`src/rtl/uart_tx_arbiter.sv`:
```
// uart_tx_arbiter: round-robin, message-locking arbiter feeding NUM_REQ byte streams into one TX FIFO write port
module uart_tx_arbiter #(
  parameter int DATA_WIDTH = 8,
  parameter int NUM_REQ    = 3,
  parameter int MAX_BURST  = 16
) (
  input  logic                          clk,
  input  logic                          reset,
  input  logic                          ena,
  input  logic [NUM_REQ-1:0]            req_valid,
  input  logic [NUM_REQ*DATA_WIDTH-1:0] req_data,
  input  logic [NUM_REQ-1:0]            req_last,
  output logic [NUM_REQ-1:0]            req_ready,
  output logic [DATA_WIDTH-1:0]         out_data,
  output logic                          out_valid,
  input  logic                          out_ready,
  output logic [NUM_REQ-1:0]            grant,
  output logic                          busy
);
  localparam int IW = $clog2(NUM_REQ);
  localparam int CW = $clog2(MAX_BURST + 1);
  typedef enum logic {IDLE, LOCK} state_t;
  state_t state;
  logic [IW-1:0] owner, rr_ptr, win, cand;
  logic [CW-1:0] burst_cnt;
  logic found, xfer, release_now;
  assign busy        = state == LOCK;
  assign out_valid   = ena & busy & req_valid[owner];
  assign out_data    = busy ? req_data[int'(owner)*DATA_WIDTH +: DATA_WIDTH] : '0;
  assign req_ready   = (ena & busy & out_ready) ? grant : '0;
  assign xfer        = out_valid & out_ready;
  assign release_now = req_last[owner] | (burst_cnt == CW'(MAX_BURST - 1));
  always_comb begin
    win   = '0;
    found = 1'b0;
    cand  = '0;
    for (int k = 0; k < NUM_REQ; k++) begin
      cand = IW'((int'(rr_ptr) + k) % NUM_REQ);
      if (!found && req_valid[cand]) begin
        found = 1'b1;
        win   = cand;
      end
    end
  end
  always_ff @(posedge clk or posedge reset) begin
    if (reset) begin
      state     <= IDLE;
      grant     <= '0;
      owner     <= '0;
      rr_ptr    <= '0;
      burst_cnt <= '0;
    end else if (ena) begin
      if (state == IDLE) begin
        if (found) begin
          state     <= LOCK;
          owner     <= win;
          grant     <= NUM_REQ'(1) << win;
          burst_cnt <= '0;
        end
      end else if (xfer) begin
        if (release_now) begin
          state     <= IDLE;
          grant     <= '0;
          rr_ptr    <= (owner == IW'(NUM_REQ - 1)) ? '0 : owner + 1'b1;
          burst_cnt <= '0;
        end else begin
          burst_cnt <= burst_cnt + 1'b1;
        end
      end
    end
  end
endmodule

```
`config.mk`:
```
export PLATFORM = asap7
export DESIGN_NAME = uart_tx_arbiter
export DESIGN_NICKNAME = d
export VERILOG_FILES = /design/src/rtl/uart_tx_arbiter.sv
export SDC_FILE = /design/constraint.sdc
export NUM_CORES = 1
export LEC_CHECK = 0
export CAP_MARGIN = 20
export CORE_MARGIN = 1.5
export CORE_UTILIZATION = 28
export CORNER = TC
export CTS_CLUSTER_DIAMETER = 8
export DETAILED_ROUTE_END_ITERATION = 6
export DONT_BUFFER_PORTS = 1
export SLEW_MARGIN = 20
export SYNTH_ARGS = -nofsm -noshare
export SYNTH_HDL_FRONTEND = slang
export SYNTH_SLANG_ARGS = --single-unit
```
`constraint.sdc`:
```
# times in ps, capacitances in fF
create_clock -name clk -period 230 [get_ports clk]
set_input_delay 23 -clock clk [delete_from_list [all_inputs] [get_ports clk]]
set_output_delay 23 -clock clk [all_outputs]
set_load 5 [all_outputs]
```
### Word level (Yosys, flattened, before mapping)

Cells that the tools add are included.

* equal/unequal tests: 4
* div/mod/pow operators: 3
* bitwise logic cells: 6
* shifts and indexed selects: 2
* add/sub/neg operators: 4
* multiplexer cells: 31
* reduce and logical (&&, ||, !) cells: 9
* magnitude comparators: 4

Operator list (count)
* 32-bit by 3-bit modulo with 32-bit output, second input constant: 2
* 3-bit by 3-bit modulo with 32-bit output, second input constant: 1
* 24-bit by 6-bit variable part select with 8-bit output: 1
* 5-bit two-way mux: 4
* 3-bit two-way mux: 5
* 2-bit by 3-bit < comparator with 1-bit output, second input constant: 4
* 1-bit two-way mux: 12
* 1-bit binary-select mux with 2-bit select: 5
* 2-bit two-way mux: 4
* 8-bit two-way mux: 1
* 4-bit AND reduction: 2
* 3-bit AND reduction: 2
* 5-bit by 1-bit adder with 5-bit output, second input constant: 1
* 5-bit by 4-bit == test with 1-bit output, second input constant: 1
* 1-bit AND: 4
* 2-bit by 1-bit inequality test with 1-bit output, second input constant: 2
* 2-bit by 1-bit adder with 3-bit output, second input constant: 1
* 2-bit by 2-bit adder with 3-bit output, second input constant: 1
* 1-bit by 2-bit << shifter with 3-bit output, first input constant: 1
* 2-bit by 1-bit adder with 2-bit output, second input constant: 1
* 2-bit == test, second input constant: 1
* 1-bit logical AND: 2
* 1-bit logical NOT: 2
* 2-bit nonzero test: 1
* other kinds (2): 2

* logic and storage cells: 68
* bits of input ports: 34
* register bits: 13
* output and inout bits: 16

### Logic depth before layout (Yosys ltp)

Gate-level depths: netlist of run 1.

* depth in word-level cells: 13
* gate-level depth with buffers: 7
* mapped depth without buffers: 6

### Worst setup path after synthesis of run 1

Ideal clock, no wire load.

* path type: flip-flop to flip-flop
* start: reg owner[0]
* end: reg burst_cnt[2]
* arrival: 239.0 ps
* cell stages (with the launch flop): 8
* setup slack: -29.6 ps
* clock period less this slack: 259.6 ps
* path buffers: 1
* cells stage by stage: DFFASRHQNx1 > INVx2 > BUFx6f > AO21x1 > AO22x2 > NOR3x2 > AND5x1 > AO221x2

* word-level cells in the longest chain between the ends: 6

RTL lines
* start: declaration: RTL line 24 `logic [IW-1:0] owner, rr_ptr, win, cand;`
* start signal: assignment: RTL line 56 `owner <= win;`
* 1-bit binary-select mux with 2-bit select (on tied branches): RTL line 28, 32
* 1-bit two-way mux (on tied branches): RTL line 28, 32
* 1-bit AND or 1-bit bitwise OR (tied branches): RTL line 28, 32
* 1-bit AND or 5-bit two-way mux (tied branches): RTL line 31, 61
* 2-bit by 1-bit inequality test with 1-bit output (no source line) or 5-bit two-way mux (tied branches)
* 3-bit AND reduction (no source line) or 5-bit two-way mux (tied branches)
* end signal: assignment: RTL line 67 `burst_cnt <= burst_cnt + 1'b1;`
* end: declaration: RTL line 25 `logic [CW-1:0] burst_cnt;`

Several ways; a longest one is shown, not always the timed one. The select of a mux whose other input is x is not followed.
A chain may end at the register's enable or synchronous reset.

### Worst setup path in the final report of run 1

* start: reg owner[0]
* end: out out_valid

* word-level cells in the longest chain between the ends: 3

RTL lines
* 1-bit binary-select mux with 2-bit select: RTL line 28 `assign out_valid = ena & busy & req_valid[owner];`
* 1-bit two-way mux (implied by the code): RTL line 28
* 1-bit AND: RTL line 28
* end: declaration: RTL line 15 `output logic out_valid,`

Every way passes these cells. The select of a mux whose other input is x is not followed.

==> summary.txt, run 1 <==
Status: finished, violations left
Failing checks: negative setup slack
Min Tclk post-route: 272.0 ps
Largest net degree at the start of global routing: 14
Dpl cell area: 17.82 um2
Clock Pin Slew Worst Setup and Hold Paths: 26 ps
Sequential-to-total area share from yosys stat: 0.3320
H-tree depth: 1
Arrival @ worst endpoint: 249 ps
First-pass GRT wire length: 621 um
Max Fclk: 3.677 GHz
Core Area: 50.80 um2
Slew Viols, Final: 0
Die Ht: 10.28 um
Endpoints failing setup: 20
Max capacitance violation total: 0
Delay of the slowest critical-path stage: 63 ps
Synthesized area: 14.84 um2
DRC viols: 0
Total Power: 0.5987 mW
Final hold slack: 1.738 ps
Starting DRC count in detailed routing: 28
Worst path bufs/invs: 2
Flops & latches, synth: 13
Slew HR: 0.6543
Most frequent cells after synthesis: AND2x2 (23), AO21x1 (19), DFFASRHQNx1 (13)
Post-synthesis xor/xnor area fraction: 0
Worst hold-check path type: in2async
Largest family of logic cells by synthesized area: compound AO/OA/AOI/OAI gates
# diodes: 0
Final ANT Viol Nets: 0
Die width: 10.28 um
Crit-path slowest cell: DFFASRHQNx1
Worst-margin pin slew: 110.6 ps
Largest delay share family, worst path: flip-flops
Setup crit start kind: flop
Distinct cells, synth: 28
Psw: 0.2723 mW
Post-Syn Instances: 119
Simple-Gate Fraction of Synth Area: 0.2760
Top FF cell, synth: DFFASRHQNx1
Final GP Congestion: 0.5423
Setup Skew: 4.471 ps
RSZ-0062 raised after global routing: yes
Adder-cell area share of the yosys netlist: 0
Synth Area per Inst: 0.1247 um2
Top cells by area, synth: DFFASRHQNx1 (33%), AND2x2 (14%), AO21x1 (11%)
Top cell type's share of synthesized area: 0.3320
Initial Utilization: 0.2922
TritonRoute pass-1 iters: 6
Post-synthesis compound-gate area fraction: 0.3153
Power Internal: 0.3263 mW
LEAKAGE: 14.93 nW
Crit Path Category: reg2out
Yosys warning total: 1
Vias in the first global route: 1,191
CTS tree: built
Sequential Power Share: 0.189
CP Max Fanout: 7
Clock buffer depth: 2
Async SR Flop Fraction: 1.000
Critical Path, Cell by Cell: BUFx6f, AND2x4, AO21x1, AO22x2, BUFx3, AND3x4
Switching portion of total power: 0.4549
Yosys top cell by area: DFFASRHQNx1
CTS Sinks: 13
DRT Wirelength: 389 um
Logic pwr share: 0.745
Area Overhead vs Synth: 32.91%
Vias per cell: 5.966
Fin. Hold Viols: 0
All-Layer GR Usage: 0.04557
WL per Instance: 1.907 um
Die area: 105.7 um2
Clock Root Buffer: BUFx2
GR Overflow Total: 0
Fraction of layout cells with a size suffix above 1: 0.4342
Peak VDD IR: 0.005123 V
CTS Buf Count: 3
Clock Latency Late Sink: 43 ps
Detailed-route via count: 1,217
Fin area: 19.73 um2
Nets@finish: 187
Dominant cell by count in the synthesized netlist: AND2x2
Rows: 26
Critical path required time: 207 ps
Final period util: 1.183
Post-DP HPWL: 323.9 um
Worst Setup Slack, final: -41.99 ps
Crit path capture type: primary output
Port bufs: 0
Power per cell area: 30,350 nW/um2
Ports: 50
Post-Route Utilization: 0.3883
Clock power share: 0.066
-- timing repair --
| action | in CTS | in global routing |
|---|---|---|
| setup buffers | 3 | 0 |
| hold buffers | 3 | 0 |
| endpoints found under the hold margin | 15 | 0 |
| gates cloned | 1 | 0 |
| pin swaps | 9 | 0 |
| setup endpoints to repair | 21 | 22 |
| gates resized for setup | 16 | 4 |
-- through the flow --
stage / setup TNS [ps] / cells / worst slack [ps]
global route: -752.5 / 204 / -46.46
finish: -670.7 / 204 / -41.99
floorplan: -94.64 / 131 / -23.16
CTS: -647.5 / 204 / -40.64
detailed placement: -346.2 / 193 / -36.54
global placement: -240.6 / 193 / -32.04
-- per-layer routing --
metal,routed length [um],track usage
M2,146,0.09559
M3,163,0.07941
M4,70,0.03981
M5,9,0.009615
M6,0,0
M7,0,0
-- cell usage in the layout, fill, tap and decap left out, drive strengths merged --
master | synthesis | final
BUF | 5 | 26
AND2 | 23 | 23
AO21 | 20 | 20
INV | 14 | 14
DFFASRHQN | 13 | 13
TIEHI | 1 | 13
AO22 | 11 | 11
AND3 | 7 | 7
OR3 | 3 | 3
AOI21 | 3 | 3
OAI21 | 3 | 3
AND4 | 2 | 2
OR2 | 2 | 2
OA21 | 2 | 2
NOR2 | 2 | 2
AO221 | 2 | 2
NOR3 | 1 | 1
OA211 | 1 | 1
NAND3 | 1 | 1
AO32 | 1 | 1
AND5 | 1 | 1
NAND2 | 1 | 1
-- sequential cells by signal, indices dropped and copies added (netlist names) --
name       flops
burst_cnt      5
grant          3
owner          2
rr_ptr         2
busy           1
-- worst reg2reg max path: cells and delay by family, from the launching register on --
kind | cells | stage delay (ps)
DFF | 1 | 63
AOI/OAI and AO/OA | 5 | 101
buffers and inverters | 3 | 69
and+or+nand+nor | 1 | 19
-- final cells by class --
cell class              instances  area [um2]
fillers                       243       31.07
multi-input cells              86       9.681
flip-flops and latches         13       4.928
repair buffers                 22       2.085
well taps                      52       1.516
inverters                      14      0.6561
tie cells                      13      0.5686
clock buffers                   4      0.2916
-- power groups by stage --
stage	combinational [mW]	sequential, mW	clock, mW
after floorplan	0.315	0.118	0
after global placement	0.374	0.118	0
after detailed placement	0.378	0.119	0
after global routing	0.463	0.115	0.0426
final	0.446	0.113	0.0393
after CTS	0.441	0.114	0.0397
-- kinds of logic (layout without fill, tap and decap cells) --
logic type / count (synthesis) / count (layout)
other: 1 / 13
flip-flops: 13 / 13
AND/OR/NAND/NOR: 43 / 43
buffers and inverters: 19 / 40
AO/OA/AOI/OAI: 43 / 43
-- final timing paths --
| kind | start | to | slack [ps] | depth (start not counted) |
|---|---|---|---|---|
| min reg2reg | burst_cnt[4] | burst_cnt[4] | 54 | 1 |
| max | owner[0] | out_valid | -42 | 6 |
| min | reset | grant[0] | 2 | 2 |
| max reg2reg | owner[0] | burst_cnt[1] | -41 | 9 |
| max in group asynchronous | reset | rr_ptr[0] | 202 | 2 |
| min in group clk | req_valid[2] | grant[0] | 4 | 3 |
No activity file was read; power rests on OpenSTA's default activity.
==> run 2, diff against run 1 <==
--- a/config.mk
+++ b/config.mk
@@ -5,6 +5,7 @@
 export SDC_FILE = /design/constraint.sdc
 export NUM_CORES = 1
 export LEC_CHECK = 0
+export ABC_AREA = 1
 export CAP_MARGIN = 20
 export CORE_MARGIN = 1.5
 export CORE_UTILIZATION = 28
==> run 2 against run 1 <==
Effect of this change: the flow still finishes with violations (negative setup slack); total power grew 34%; critical path depth stayed put; routed wire length grew 6.2%; area after synthesis up 17%; fmax fell by 0.62%; critical endpoint is now out_data[3]; highest routed layer unchanged.
==> summary.txt, run 2 <==
Status: finished, violations left
Failing checks: negative setup slack
Fraction of layout cells with a size suffix above 1: 0.4518 (+0.01757)
Sequential standard cell area: 4.928 um2 (unchanged)
GR Overflow Total: 0 (unchanged)
Vias per cell: 5.490 (-8.0%)
Most frequent cells after synthesis: INVx1 (19), NOR2x1 (15)
Max Fclk: 3.654 GHz (-0.62%)
H-tree depth: 1 (unchanged)
Crit Path Category: reg2out
Area of the multi-input gates: 12.10 um2 (+25%)
CP Capture Point: out_data[3]
Rows: 28 (+7.7%)
Fill cell count: 324 (+33%)
Most frequent cells in the layout: BUFx3 (34), INVx1 (18), AO21x1 (13), DFFASRHQNx1 (13), TIEHIx1 (13)
Top FF cell, synth: DFFASRHQNx1
Placed cells: 232 (+20%)
Synth Area per Inst: 0.1216 um2 (-2.5%)
Setup crit start kind: flop
Fin. Hold Viols: 0 (unchanged)
Distinct cells, synth: 31 (+11%)
Die width: 10.88 um (+5.8%)
Largest registers: burst_cnt: 5 flops, grant: 3 flops
R2R depth: 10 (+1)
Endpoints failing setup: 21 (+5.0%)
Port bufs: 0 (unchanged)
Post-route insts no fill: 253 (+24%)
Setup Skew: 2.994 ps (-1.477 ps)
Final period util: 1.190 (+0.007331)
Slew HR: 0.6506 (-0.003635)
Arrival @ worst endpoint: 251 ps (+2 ps)
TritonRoute pass-1 iters: 2 (-4)
Detailed-route via count: 1,389 (+14%)
Delay of the slowest critical-path stage: 67 ps (+4 ps)
Nets@finish: 232 (+24%)
Slew Viols, Final: 0 (unchanged)
Top cells by area, synth: DFFASRHQNx1 (28%), NOR2x1 (7.5%), AND2x2 (6.5%)
Worst Setup Slack, final: -43.68 ps (-1.686 ps)
Final ANT Viol Nets: 0 (unchanged)
Worst hold-check path type: in2async
Area Overhead vs Synth: 44.09%
Final GP Congestion: 0.4893 (-9.8%)
Crit-path slowest cell: DFFASRHQNx1
CTS Sinks: 13 (unchanged)
Dominant cell by count in the synthesized netlist: INVx1
Clock Pin Slew Worst Setup and Hold Paths: 25 ps (about the same)
Post-Syn Instances: 143 (+20%)
Crit. Startpoint: owner[0]
Critical path required time: 207 ps (about the same)
Ports: 50 (unchanged)
Die area: 118.4 um2 (+12%)
CTS tree: built
FF-to-FF setup slack: -35 ps (+5 ps)
Starting DRC count in detailed routing: 34 (+21%)
Total Power: 0.8033 mW (+34%)
Vias in the first global route: 1,358 (+14%)
Die Ht: 10.88 um (+5.8%)
Max capacitance violation total: 0 (unchanged)
Yosys warning total: 1 (unchanged)
Reg2reg end: grant[1]
Largest net degree at the start of global routing: 14 (unchanged)
Commonest non-fill, non-tap cell in the layout: BUFx3
Async SR Flop Fraction: 1.000 (unchanged)
Synthesized area: 17.39 um2 (+17%)
Worst-margin pin slew: 111.8 ps (+1.163 ps)
RSZ-0062 raised after global routing: yes
Min Tclk post-route: 273.7 ps (+1.686 ps)
Clock Latency Late Sink: 42 ps (about the same)
Max reg flops: 5 (unchanged)
All-Layer GR Usage: 0.04355 (-0.002016)
Most used cell, CP: AND2x4
CP Max Fanout: 5 (-2)
Top reg by flops: burst_cnt
Dpl cell area: 22.06 um2 (+24%)
Initial Utilization: 0.2938 (+0.001660)
Post-DP HPWL: 343.7 um (+6.1%)
DRT Wirelength: 413 um (+6.2%)
Clock buffer depth: 2 (unchanged)
Power per cell area: 32,050 nW/um2 (+5.6%)
Worst r2r src: owner[0]
Top cell type's share of synthesized area: 0.2833 (-0.04870)
Yosys top cell by area: DFFASRHQNx1
Critical Path, Cell by Cell: BUFx3, AND2x4, BUFx6f, AO22x1, AO21x1, AND2x4
Fin area: 25.06 um2 (+27%)
Flops & latches, synth: 13 (unchanged)
Clock Root Buffer: BUFx2
CTS Buf Count: 3 (unchanged)
Peak VDD IR: 0.004734 V (-7.6%)
# diodes: 0 (unchanged)
Crit path capture type: primary output
LEAKAGE: 20.35 nW (+36%)
DRC viols: 0 (unchanged)
Sequential-to-total area share from yosys stat: 0.2833 (-0.04870)
First-pass GRT wire length: 667 um (+7.4%)
Core Area: 59.19 um2 (+17%)
WL per Instance: 1.632 um (-14%)
Place WS: -20.02 ps (+16.52 ps)
-- run 2: changes by cell type in the layout (fill, tap and decap cells not counted), sizes merged, moves of 3 or more --
cell   delta
NAND2    +14
NOR2     +16
INV       +9
AND3      -4
BUF      +22
AO21      -5
AND2      -9
OAI21     +4
AO22      -3
-- run 2: worst min-delay path by stage --
| stage | startpoint | endpoint | slack [ps] | cells after the start |
|---|---|---|---|---|
| 3_3_place_gp | reset | burst_cnt[2] | 36 | 1 |
| 3_5_place_dp | reset | burst_cnt[2] | 35 | 1 |
| 2_1_floorplan | reset | burst_cnt[0] | 29 | 1 |
| 5_1_grt | reset | burst_cnt[2] | 3 | 2 |
| 4_1_cts | reset | busy | 2 | 2 |
| 6_report | reset | burst_cnt[4] | 2 | 2 |
-- run 2: timing repair --
| action | 4_1_cts | 5_1_grt |
|---|---|---|
| hold endpoints to repair | 13 | 0 |
| setup endpoints to repair | 24 | 25 |
| resized for setup | 18 | 8 |
| hold buffers | 1 | 0 |
| cloned | 1 | 0 |
| pin swaps | 12 | 7 |
| setup buffers | 13 | 2 |
-- run 2: stage by stage --
stage | util | TNS [ps] | hold slack, ps
after floorplan | - | -285.9 | 28.61
after global placement | 0.3727 | -140.5 | 35.57
after detailed placement | 0.3727 | -147.0 | 35.42
after CTS | 0.4118 | -657.9 | 2.439
after global routing | 0.4234 | -864.5 | 2.501
final | 0.4234 | -675.6 | 1.670
-- run 2: cell type report --
type,count,area share
tie,13,0.02269
clock buffer,4,0.01163
timing repair buffer,44,0.1739
multi-input combinational,100,0.4828
tap,56,0.06515
sequential,13,0.1966
inverter,23,0.04712
-- run 2: critical path, delay by kind of cell (launching register included) --
family	cells	cell delay, ps
DFF	1	67
AOI/OAI and AO/OA	2	49
buffers and inverters	2	46
and+or+nand+nor	2	44
-- run 2: power by group --
group / internal, mW / switching (mW) / total, mW
clock network: 0.0177 / 0.0222 / 0.0399
logic: 0.317 / 0.319 / 0.637
registers: 0.101 / 0.0261 / 0.127
-- run 2: cell families after synthesis --
group | count (synthesis) | share of synthesized area
AOI/OAI and AO/OA | 39 | 0.2615
DFF | 13 | 0.2833
xor gates and xnor gates | 1 | 0.009220
other | 1 | 0.002515
and+or+nand+nor | 60 | 0.3479
buffers and inverters | 29 | 0.09556
-- run 2: metal layers --
| layer | vias to the layer above | track usage | wire, um |
|---|---|---|---|
| M3 | 67 | 0.08416 | 193 |
| M6 | 0 | 0 | 0 |
| M2 | 718 | 0.08477 | 146 |
| M5 | 0 | 0.02540 | 46 |
| M7 | - | 0 | 0 |
| M1 | 561 | - | - |
| M4 | 43 | 0.01895 | 26 |
==> run 3, diff against run 2 <==
==> constraint.sdc (replaced) <==
# times in ps, capacitances in fF
create_clock -name clk -period 230 [get_ports clk]
set_input_delay 34.5 -clock clk [delete_from_list [all_inputs] [get_ports clk]]
set_output_delay 34.5 -clock clk [all_outputs]
set_load 5 [all_outputs]
==> run 3 against run 2 <==
Effect of this change: the flow still finishes with violations (negative setup slack); largest cell class unchanged; sequential cell count stayed put; critical path depth unchanged; sequential share of layout area grew 0.14 points; highest routed layer unchanged; clock skew grew 0.98 ps; combinational power is essentially flat; non-clock buffer count shrank 3.
==> summary.txt, run 3 (synthesized netlist as in run 2, its figures left out) <==
Status: finished, violations left
Failing checks: negative setup slack
Most frequent cells in the layout: BUFx3 (29), INVx1 (18), AO21x1 (13), DFFASRHQNx1 (13), TIEHIx1 (13)
Nets@finish: 229 (-1.3%)
Clock Latency Late Sink: 43 ps (about the same)
DRC viols: 0 (unchanged)
Setup crit start kind: flop
Worst r2r src: owner[0]
Largest registers: burst_cnt: 5 flops, grant: 3 flops
Reg2reg end: grant[1]
Max capacitance violation total: 0 (unchanged)
Arrival @ worst endpoint: 256 ps (+5 ps)
Post-route insts no fill: 250 (-1.2%)
Peak VDD IR: 0.005076 V (+7.2%)
R2R depth: 10 (unchanged)
Vias in the first global route: 1,295 (-4.6%)
Worst Setup Slack, final: -60.03 ps (-16.35 ps)
Die area: 118.4 um2 (unchanged)
Crit path capture type: primary output
Clock Pin Slew Worst Setup and Hold Paths: 27 ps (+2 ps)
DRT Wirelength: 405 um (-1.9%)
CP Max Fanout: 6 (+1)
Core Area: 59.19 um2 (unchanged)
Min Tclk post-route: 290.0 ps (+16.35 ps)
Slew HR: 0.6479 (-0.002711)
Area Overhead vs Synth: 43.08%
Largest net degree at the start of global routing: 14 (unchanged)
CTS Buf Count: 3 (unchanged)
# diodes: 0 (unchanged)
Die width: 10.88 um (unchanged)
Worst hold-check path type: in2async
Ports: 50 (unchanged)
Clock buffer depth: 2 (unchanged)
Final ANT Viol Nets: 0 (unchanged)
Final hold slack: 12.96 ps (+11.29 ps)
Detailed-route via count: 1,398 (+0.65%)
All-Layer GR Usage: 0.04070 (-0.002847)
FF-to-FF setup slack: -37 ps (-2 ps)
H-tree depth: 1 (unchanged)
Placed cells: 232 (unchanged)
Max reg flops: 5 (unchanged)
Clock Root Buffer: BUFx2
Setup Skew: 3.973 ps (+0.9784 ps)
Power per cell area: 32,940 nW/um2 (+2.8%)
Total Power: 0.8197 mW (+2.0%)
Port bufs: 0 (unchanged)
Post-DP HPWL: 339.4 um (-1.3%)
Vias per cell: 5.592 (+1.9%)
Starting DRC count in detailed routing: 13 (-62%)
Commonest non-fill, non-tap cell in the layout: BUFx3
Critical Path, Cell by Cell: INVx1, NOR2x2, BUFx3, AO22x2, AO21x1, AND2x4
First-pass GRT wire length: 626 um (-6.1%)
TritonRoute pass-1 iters: 2 (unchanged)
Top reg by flops: burst_cnt
Endpoints failing setup: 25 (+19%)
WL per Instance: 1.620 um (-0.76%)
LEAKAGE: 20.33 nW (-0.12%)
Slew Viols, Final: 0 (unchanged)
Rows: 28 (unchanged)
Delay of the slowest critical-path stage: 72 ps (+4 ps)
Crit-path slowest cell: DFFASRHQNx1
CTS Sinks: 13 (unchanged)
Worst-margin pin slew: 112.7 ps (+0.8676 ps)
Final GP Congestion: 0.4944 (+1.0%)
RSZ-0062 raised after global routing: yes
Die Ht: 10.88 um (unchanged)
Max Fclk: 3.448 GHz (-5.6%)
Crit Path Category: reg2out
Fill cell count: 315 (-2.8%)
Final period util: 1.261 (+0.07111)
Fin. Hold Viols: 0 (unchanged)
GR Overflow Total: 0 (unchanged)
CTS tree: built
Fraction of layout cells with a size suffix above 1: 0.4691 (+0.01730)
Initial Utilization: 0.2938 (unchanged)
Critical path required time: 196 ps (-11 ps)
[run 3: layout make-up]
| cell class | count | area, um2 | area share |
|---|---|---|---|
| multi-input cells | 100 | 11.94 | 0.4798 |
| flip-flops and latches | 13 | 4.928 | 0.1980 |
| repair buffers | 41 | 4.214 | 0.1693 |
| well taps | 56 | 1.633 | 0.06561 |
| inverters | 23 | 1.181 | 0.04745 |
| tie cells | 13 | 0.5686 | 0.02285 |
| clock buffers | 4 | 0.4228 | 0.01699 |
[run 3: worst max-delay path by stage]
stage / from / endpoint / cells after the start
detailed placement: owner[0] / burst_cnt[3] / 8
global placement: owner[0] / burst_cnt[3] / 8
finish: owner[1] / out_data[4] / 6
CTS: owner[0] / out_data[6] / 6
global route: owner[1] / out_data[4] / 6
floorplan: owner[1] / grant[1] / 10
[run 3: through the flow]
step	TNS, ps	setup WS [ps]	area [um2]	util
detailed placement	-248.0	-20.24	22.06	0.3727
floorplan	-342.0	-36.97	18.63	-
global placement	-203.2	-18.18	22.06	0.3727
finish	-852.3	-60.03	24.89	0.4204
global route	-1070	-69.19	24.89	0.4204
CTS	-686.2	-59.79	23.74	0.4010
[run 3: metal layers]
layer / wire length (um) / part of all wire / global-route usage
M4: 26 / 0.064 / 0.01695
M7: 0 / 0 / 0
M6: 0 / 0 / 0
M5: 47 / 0.12 / 0.02643
M3: 181 / 0.45 / 0.07396
M2: 150 / 0.37 / 0.08309
[run 3: where the power goes]
group | leakage [nW] | internal (mW) | switching [mW] | total, mW
sequential | 2.11 | 0.100 | 0.0261 | 0.127
combinational | 17.7 | 0.319 | 0.319 | 0.638
clock | 0.512 | 0.0315 | 0.0232 | 0.0547
total | 20.3 | 0.451 | 0.369 | 0.820
[run 3: what timing repair did]
| item | in CTS | in global routing |
|---|---|---|
| gates resized for setup | 11 | 18 |
| hold buffers | 1 | 0 |
| setup buffers | 6 | 6 |
| pin swaps | 7 | 11 |
| endpoints found under the setup margin | 24 | 25 |
| cloned | 0 | 1 |
| endpoints found under the hold margin | 13 | 0 |
[run 3: critical path: cells and delay by family (launching register included)]
family	cells	cell delay (ps)
and+or+nand+nor	2	40
DFF	1	72
buffers and inverters	2	48
AOI/OAI and AO/OA	2	50
